$ cat src/rtl/scaler_h_pkg.sv
// Shared widths, latency and payload types for the horizontal Catmull-Rom scaler.
package scaler_h_pkg;
    localparam int unsigned PIXEL_STEP  = 128;
    localparam int unsigned PIXEL_WIDTH = 8;
    localparam int unsigned COE_WIDTH   = 8;
    localparam int unsigned FRAC_W      = $clog2(PIXEL_STEP);
    localparam int unsigned COE_W       = COE_WIDTH + 2;
    localparam int unsigned ACC_W       = PIXEL_WIDTH + COE_WIDTH + 5;
    localparam int unsigned IDX_W       = 17;
    localparam int unsigned POS_W       = IDX_W + FRAC_W;
    localparam int unsigned LAT         = 5;

    typedef logic signed [COE_W-1:0] coe_t;
    typedef logic signed [ACC_W-1:0] acc_t;
    typedef logic [PIXEL_WIDTH-1:0]  pix_t;

    // x0 is the oldest tap (x[i-1]), x3 the newest (x[i+2])
    typedef struct packed {
        pix_t x0;
        pix_t x1;
        pix_t x2;
        pix_t x3;
    } taps_t;

    typedef struct packed {
        coe_t w0;
        coe_t w1;
        coe_t w2;
        coe_t w3;
    } coe_set_t;
endpackage

$ cat src/rtl/scaler_h_coe.sv
// Registered Catmull-Rom weight generator: fraction f -> (w0..w3), sum fixed to unity.
module scaler_h_coe
    import scaler_h_pkg::*;
(
    input  logic              clk,
    input  logic              rst_n,
    input  logic [FRAC_W-1:0] frac,
    output coe_set_t          coe
);
    // Polynomials are evaluated with numerators scaled by 2^SH, then rounded to nearest
    localparam int unsigned        SH    = 3 * FRAC_W - COE_WIDTH + 1;
    localparam logic signed [31:0] HALF  = 32'sd1 <<< (SH - 1);
    localparam logic signed [31:0] UNITY = 32'sd1 <<< COE_WIDTH;

    logic signed [31:0] f1, f2, f3;
    logic signed [31:0] n0, n2, n3;
    logic signed [31:0] r0, r1, r2, r3;
    coe_set_t           coe_c;

    always_comb begin
        f1 = 32'(frac);
        f2 = f1 * f1;
        f3 = f2 * f1;
        n0 = -f3 + (f2 <<< (FRAC_W + 1)) - (f1 <<< (2 * FRAC_W));
        n2 = -(32'sd3 * f3) + (f2 <<< (FRAC_W + 2)) + (f1 <<< (2 * FRAC_W));
        n3 = f3 - (f2 <<< FRAC_W);
        r0 = (n0 + HALF) >>> SH;
        r2 = (n2 + HALF) >>> SH;
        r3 = (n3 + HALF) >>> SH;
        // w1 absorbs the rounding residue so the set sums to exactly unity
        r1 = UNITY - r0 - r2 - r3;
        coe_c.w0 = coe_t'(r0);
        coe_c.w1 = coe_t'(r1);
        coe_c.w2 = coe_t'(r2);
        coe_c.w3 = coe_t'(r3);
    end

    always_ff @(posedge clk or negedge rst_n) begin
        if (!rst_n) begin
            coe <= '0;
        end else begin
            coe <= coe_c;
        end
    end
endmodule

$ cat src/rtl/scaler_h.sv
// Horizontal cubic (Catmull-Rom) scaler, 5-cycle pipeline with matched hs/vs delay.
// Define SCALER_H_ROUND_EN for round-half-up; otherwise the result is floored.
module scaler_h
    import scaler_h_pkg::*;
(
    input  logic                   clk,
    input  logic                   rst_n,
    input  logic [15:0]            scale_step,
    input  logic [PIXEL_WIDTH-1:0] di_i,
    input  logic                   de_i,
    input  logic                   hs_i,
    input  logic                   vs_i,
    output logic [PIXEL_WIDTH-1:0] do_o,
    output logic                   de_o,
    output logic                   hs_o,
    output logic                   vs_o
);
    localparam int unsigned CMP_W = IDX_W + 1;
`ifdef SCALER_H_ROUND_EN
    localparam acc_t RND = acc_t'(1 << (COE_WIDTH - 1));
`else
    localparam acc_t RND = '0;
`endif
    localparam acc_t PIX_MAX = acc_t'((1 << PIXEL_WIDTH) - 1);

    taps_t            win, win_nxt;
    logic [POS_W-1:0] pos, pos_cur, pos_nxt;
    logic [IDX_W-1:0] n_cnt, n_eff;
    logic [15:0]      step_r, step_new, step_eff;
    logic [CMP_W-1:0] ip2, idx;
    logic             active, emit, adv;

    logic              s1_vld, s2_vld, s3_vld, s4_vld;
    logic [FRAC_W-1:0] s1_f;
    taps_t             s1_taps, s2_taps;
    coe_set_t          coe;
    acc_t              p0, p1, p2, p3, s4, rnd_sh;
    pix_t              res;
    logic [LAT-1:0]    hs_sr, vs_sr;

    // Output position generator: emit while the current position needs exactly the newest input
    always_comb begin
        step_new = (scale_step == 16'd0) ? 16'(PIXEL_STEP) : scale_step;
        step_eff = hs_i ? step_new : step_r;
        pos_cur  = hs_i ? '0 : pos;
        n_eff    = (hs_i ? '0 : n_cnt) + IDX_W'(de_i);
        idx      = CMP_W'(n_eff) - CMP_W'(1);
        ip2      = CMP_W'(pos_cur[POS_W-1:FRAC_W]) + CMP_W'(2);
        active   = (n_eff != '0);
        emit     = active && (ip2 == idx);
        // Positions left behind by an overriding input are discarded without output
        adv      = active && (ip2 <= idx);
        pos_nxt  = adv ? pos_cur + POS_W'(step_eff) : pos_cur;
        win_nxt  = win;
        if (de_i) begin
            // First pixel of a line fills the window so that x[-1] = x[0]
            win_nxt = (n_eff == IDX_W'(1)) ? {di_i, di_i, di_i, di_i}
                                           : {win.x1, win.x2, win.x3, di_i};
        end
    end

    always_ff @(posedge clk or negedge rst_n) begin
        if (!rst_n) begin
            win     <= '0;
            pos     <= '0;
            n_cnt   <= '0;
            step_r  <= 16'(PIXEL_STEP);
            s1_vld  <= 1'b0;
            s1_f    <= '0;
            s1_taps <= '0;
        end else begin
            win     <= win_nxt;
            pos     <= pos_nxt;
            n_cnt   <= n_eff;
            if (hs_i) step_r <= step_new;
            s1_vld  <= emit;
            s1_f    <= pos_cur[FRAC_W-1:0];
            s1_taps <= win_nxt;
        end
    end

    scaler_h_coe u_coe (
        .clk   (clk),
        .rst_n (rst_n),
        .frac  (s1_f),
        .coe   (coe)
    );

    always_comb begin
        rnd_sh = (s4 + RND) >>> COE_WIDTH;
        if (rnd_sh[ACC_W-1]) begin
            res = '0;
        end else if (rnd_sh > PIX_MAX) begin
            res = '1;
        end else begin
            res = PIXEL_WIDTH'(rnd_sh);
        end
    end

    // Taps follow weights, then multiply, sum and round/clamp stages
    always_ff @(posedge clk or negedge rst_n) begin
        if (!rst_n) begin
            s2_vld  <= 1'b0;
            s2_taps <= '0;
            s3_vld  <= 1'b0;
            p0      <= '0;
            p1      <= '0;
            p2      <= '0;
            p3      <= '0;
            s4_vld  <= 1'b0;
            s4      <= '0;
            de_o    <= 1'b0;
            do_o    <= '0;
            hs_sr   <= '0;
            vs_sr   <= '0;
        end else begin
            s2_vld  <= s1_vld;
            s2_taps <= s1_taps;
            s3_vld  <= s2_vld;
            p0      <= acc_t'(coe.w0) * acc_t'({1'b0, s2_taps.x0});
            p1      <= acc_t'(coe.w1) * acc_t'({1'b0, s2_taps.x1});
            p2      <= acc_t'(coe.w2) * acc_t'({1'b0, s2_taps.x2});
            p3      <= acc_t'(coe.w3) * acc_t'({1'b0, s2_taps.x3});
            s4_vld  <= s3_vld;
            s4      <= p0 + p1 + p2 + p3;
            de_o    <= s4_vld;
            do_o    <= s4_vld ? res : '0;
            hs_sr   <= {hs_sr[LAT-2:0], hs_i};
            vs_sr   <= {vs_sr[LAT-2:0], vs_i};
        end
    end

    assign hs_o = hs_sr[LAT-1];
    assign vs_o = vs_sr[LAT-1];
endmodule

$ cat config.mk
export PLATFORM = ihp-sg13g2
export DESIGN_NAME = scaler_h
export DESIGN_NICKNAME = d
export VERILOG_FILES = /design/src/rtl/scaler_h_pkg.sv /design/src/rtl/scaler_h_coe.sv /design/src/rtl/scaler_h.sv
export SDC_FILE = /design/constraint.sdc
export NUM_CORES = 2
export LEC_CHECK = 0
export BUFFER_PORTS_ARGS = -buffer_cell sg13g2_buf_2
export CELL_PAD_IN_SITES_DETAIL_PLACEMENT = 0
export CELL_PAD_IN_SITES_GLOBAL_PLACEMENT = 1
export CORE_ASPECT_RATIO = 2
export CORE_MARGIN = 25
export CORE_UTILIZATION = 27
export DETAILED_ROUTE_END_ITERATION = 6
export MAX_ROUTING_LAYER = Metal4
export PLACE_DENSITY_LB_ADDON = 0.25
export SYNTH_ARGS = -nofsm -noshare
export SYNTH_HDL_FRONTEND = slang
export SYNTH_SLANG_ARGS = --single-unit
$ cat constraint.sdc
create_clock -name clk -period 7.2 [get_ports clk]
set_clock_uncertainty 0.05 [all_clocks]
set_input_delay 1.08 -clock clk [delete_from_list [all_inputs] [get_ports clk]]
set_output_delay 1.08 -clock clk [all_outputs]
set_load 0.005 [all_outputs]
==> flow_summary_export.csv <==
group,metric,value,unit
run_status,status,"finished clean",
global_routing,grt_start_max_net_pins,9,
synth,synth_most_common_cell,"nand2_1",
floorplanning,taps,0,
sta,slew_viol_final,0,
clocking,worstSkewPairLatency,290,ps
detailed_routing,drt_iter0_markers,2341,
synth,ys_seq_elements,266,
worst_setup_path,arrival,6970,ps
global_routing,grt_first_pass_wirelength,227000,microns
cells_and_area,drive_above_1_share,4.88,%
worst_setup_path,crit_path_end_kind,"flip-flop",
cells_and_area,finish.utilization,29.2,%
synth,synth_top_cell_area_share,22.9,%
worst_setup_path,critPathLaunchType,"flip-flop",
synth,syn-cell-area,56900,sq um
worst_setup_path,crit_family,"compound AO/OA/AOI/OAI gates",
job,drv_cap,0,
synth,syn_avg_cell_area,12.0,sq um
sta,worst_pin_slew,705,ps
floorplanning,die_x,375,microns
clocking,worst_setup_hold_path_clk_slew,20,ps
synth,netlist_top_cells_count,"566 x nand2_1, 521 x xnor2_1, 449 x nor2_1",
cells_and_area,finalNetCount,5081,
global_routing,grt_use_total,10.4,%
floorplanning,num_rows,171,
placed_design,gp_congestion,0.595,
sta,hold_violations,0,
synth,ys.flop_type,"dfrbpq_1",
hold_path,hold_path.class,"reg2reg",
sta,drv_fanout,0,
worst_setup_path,critical_path.n_buffers_inverters,16,
clocking,cts_buffer_depth,3,
detailed_routing,wirelength,156000,microns
clocking,cts_hold_buf,0,
clocking,h-tree-depth,3,
detailed_routing,firstDrtPassIters,7,
sta,fmax,146,MHz
detailed_routing,dr_wl_metal4,14400,microns
sta,period_share,95.2,%
placed_design,hpwl,135000,microns
sta,setup_viol,0,
floorplanning,initial_core_util,27.2,%
clocking,cts_sinks,266,
sta,relSlewSlack,71.9,%
clocking,cts_buffers,43,
cells_and_area,final_cell_area,61200,sq um
placed_design,io_buffers,39,
clocking,cts_tree,"done",
synth,yosys.area.top_type,"dfrbpq_1",
floorplanning,die-area,262000,sq um
synth,synth_cells,4729,
detailed_routing,drt.antenna.violating_nets,0,
clocking,root_buffer,"buf_16",
placed_design,pre_cts_slack,56.0,ps
synth,yosysSeqAreaShare,22.9,%
worst_setup_path,cp_slowest_stage_delay,360,ps
floorplanning,core_area,209000,sq um
global_routing,antenna_found_initial,8,
detailed_routing,via_per_inst,6.46,
synth,synth_top_cells_by_area,"dfrbpq_1 23%, xnor2_1 13%, nand2_1 7.2%",
detailed_routing,metal3_length,43500,microns
cells_and_area,syn_to_final_growth,7.58,%
sta,period_needed,6860,ps
worst_setup_path,crit_slowest_cell,"a221oi_1",
global_routing,grt_overflow,0,
floorplanning,io_pins,40,
worst_setup_path,path_class,"reg2reg",
detailed_routing,wire_per_inst,30.9,microns
global_routing,grt_pass1_vias,29700,
synth,netlist-cell-type-count,41,
worst_setup_path,path_max_fanout,8,
detailed_routing,vias,32700,
detailed_routing,post-route-drc-count,0,
sta,fin_ws,344,ps
placed_design,placedInstanceArea,58400,sq um
worst_setup_path,worstPathRequired,7310,ps
synth,yosys_warnings,1,
detailed_routing,drt-metal2-wl,98200,microns
floorplanning,fp.dieH,699,microns
[kinds of logic after synthesis]
| kind of cell | synth area share [%] |
|---|---|
| xor gates and xnor gates | 18.6 |
| other | 0.0127 |
| AOI/OAI and AO/OA | 19.7 |
| DFF | 22.9 |
| buffers and inverters | 9.24 |
| and+or+nand+nor | 27.3 |
| muxes | 2.30 |
[flip-flops by register name, indices dropped and copies added, names as in the netlist]
name / cells
de_o: 1
do_o: 8
hs_sr: 5
n_cnt: 17
p0: 18
p1: 18
p2: 18
p3: 18
pos: 24
s1_f: 7
s1_taps: 32
s1_vld: 1
s2_taps: 32
s2_vld: 1
s3_vld: 1
s4: 13
s4_vld: 1
step_r: 16
u_coe.coe: 30
vs_sr: 5
[routing by layer]
metal,global-route usage (%),part of all wire [%]
Metal2,23.2,63
Metal3,7.45,28
Metal4,1.19,9.2
Metal5,-,0
[worst paths after layout]
check | start | to | slack, ps | cells past startpoint
min in group asynchronous | rst_n | n_cnt[1] | 1020 | 1
worst min register to register | s3_vld | s4_vld | 140 | 0
worst max register to register | s1_f[0] | u_coe.coe[26] | 340 | 53
worst min-delay path | s3_vld | s4_vld | 140 | 0
max in group asynchronous | rst_n | p3[7] | 4770 | 6
worst max-delay path | s1_f[0] | u_coe.coe[26] | 340 | 53
[layout make-up]
| type | count | area (sq um) |
|---|---|---|
| clock inverter | 2 | 18.1 |
| inverter | 170 | 927 |
| tie | 2 | 14.5 |
| fill | 14700 | 148000 |
| sequential | 266 | 13000 |
| clock buffer | 49 | 2220 |
| timing repair buffer | 794 | 6270 |
| antenna | 3 | 16.3 |
| multi-input combinational | 3775 | 38700 |
[metrics by stage]
step	TNS [ps]	instances	hold slack, ps
floorplan	0	4730	134
global placement	0	4957	135
detailed placement	0	4957	134
CTS	0	5008	135
global route	-144	5058	137
finish	0	5061	141
[worst reg2reg max path, delay by kind of cell (launching register included)]
family | cells | stage delay [ps]
multiplexers | 2 | 330
AND/OR/NAND/NOR | 13 | 1180
flip-flops | 1 | 220
XOR/XNOR | 5 | 660
AO/OA/AOI/OAI | 17 | 2460
buffers and inverters | 16 | 1860
[what timing repair did]
item                                    in CTS  in global routing
setup buffers                                0                 51
endpoints found under the setup margin       0                  6
resized for setup                            0                 55
[layout by cell type (no fill, tap or decap), types with 7 or more instances in the layout]
| cell type | count |
|---|---|
| nand3_1 | 128 |
| mux2_1 | 71 |
| nor4_1 | 35 |
| and3_1 | 22 |
| and4_1 | 16 |
| nand2_1 | 563 |
| buf_8 | 11 |
| buf_2 | 122 |
| buf_16 | 49 |
| nor2b_1 | 92 |
| o21ai_1 | 442 |
| buf_1 | 646 |
| nand2_2 | 7 |
| nor2_1 | 446 |
| inv_1 | 169 |
| nor3_1 | 88 |
| nand3b_1 | 22 |
| xnor2_1 | 521 |
| a22oi_1 | 87 |
| a21oi_1 | 399 |
| or2_1 | 99 |
| nand4_1 | 50 |
| nand2b_1 | 95 |
| and2_1 | 135 |
| dfrbpq_1 | 262 |
| xor2_1 | 209 |
| buf_4 | 15 |
| or4_1 | 10 |
| a21o_1 | 109 |
| or3_1 | 20 |
| a21oi_2 | 10 |
| a221oi_1 | 73 |
Power is left out: the tool's default activity adds up to more than one toggle a clock period on the data nets, which glitch-free logic cannot reach.
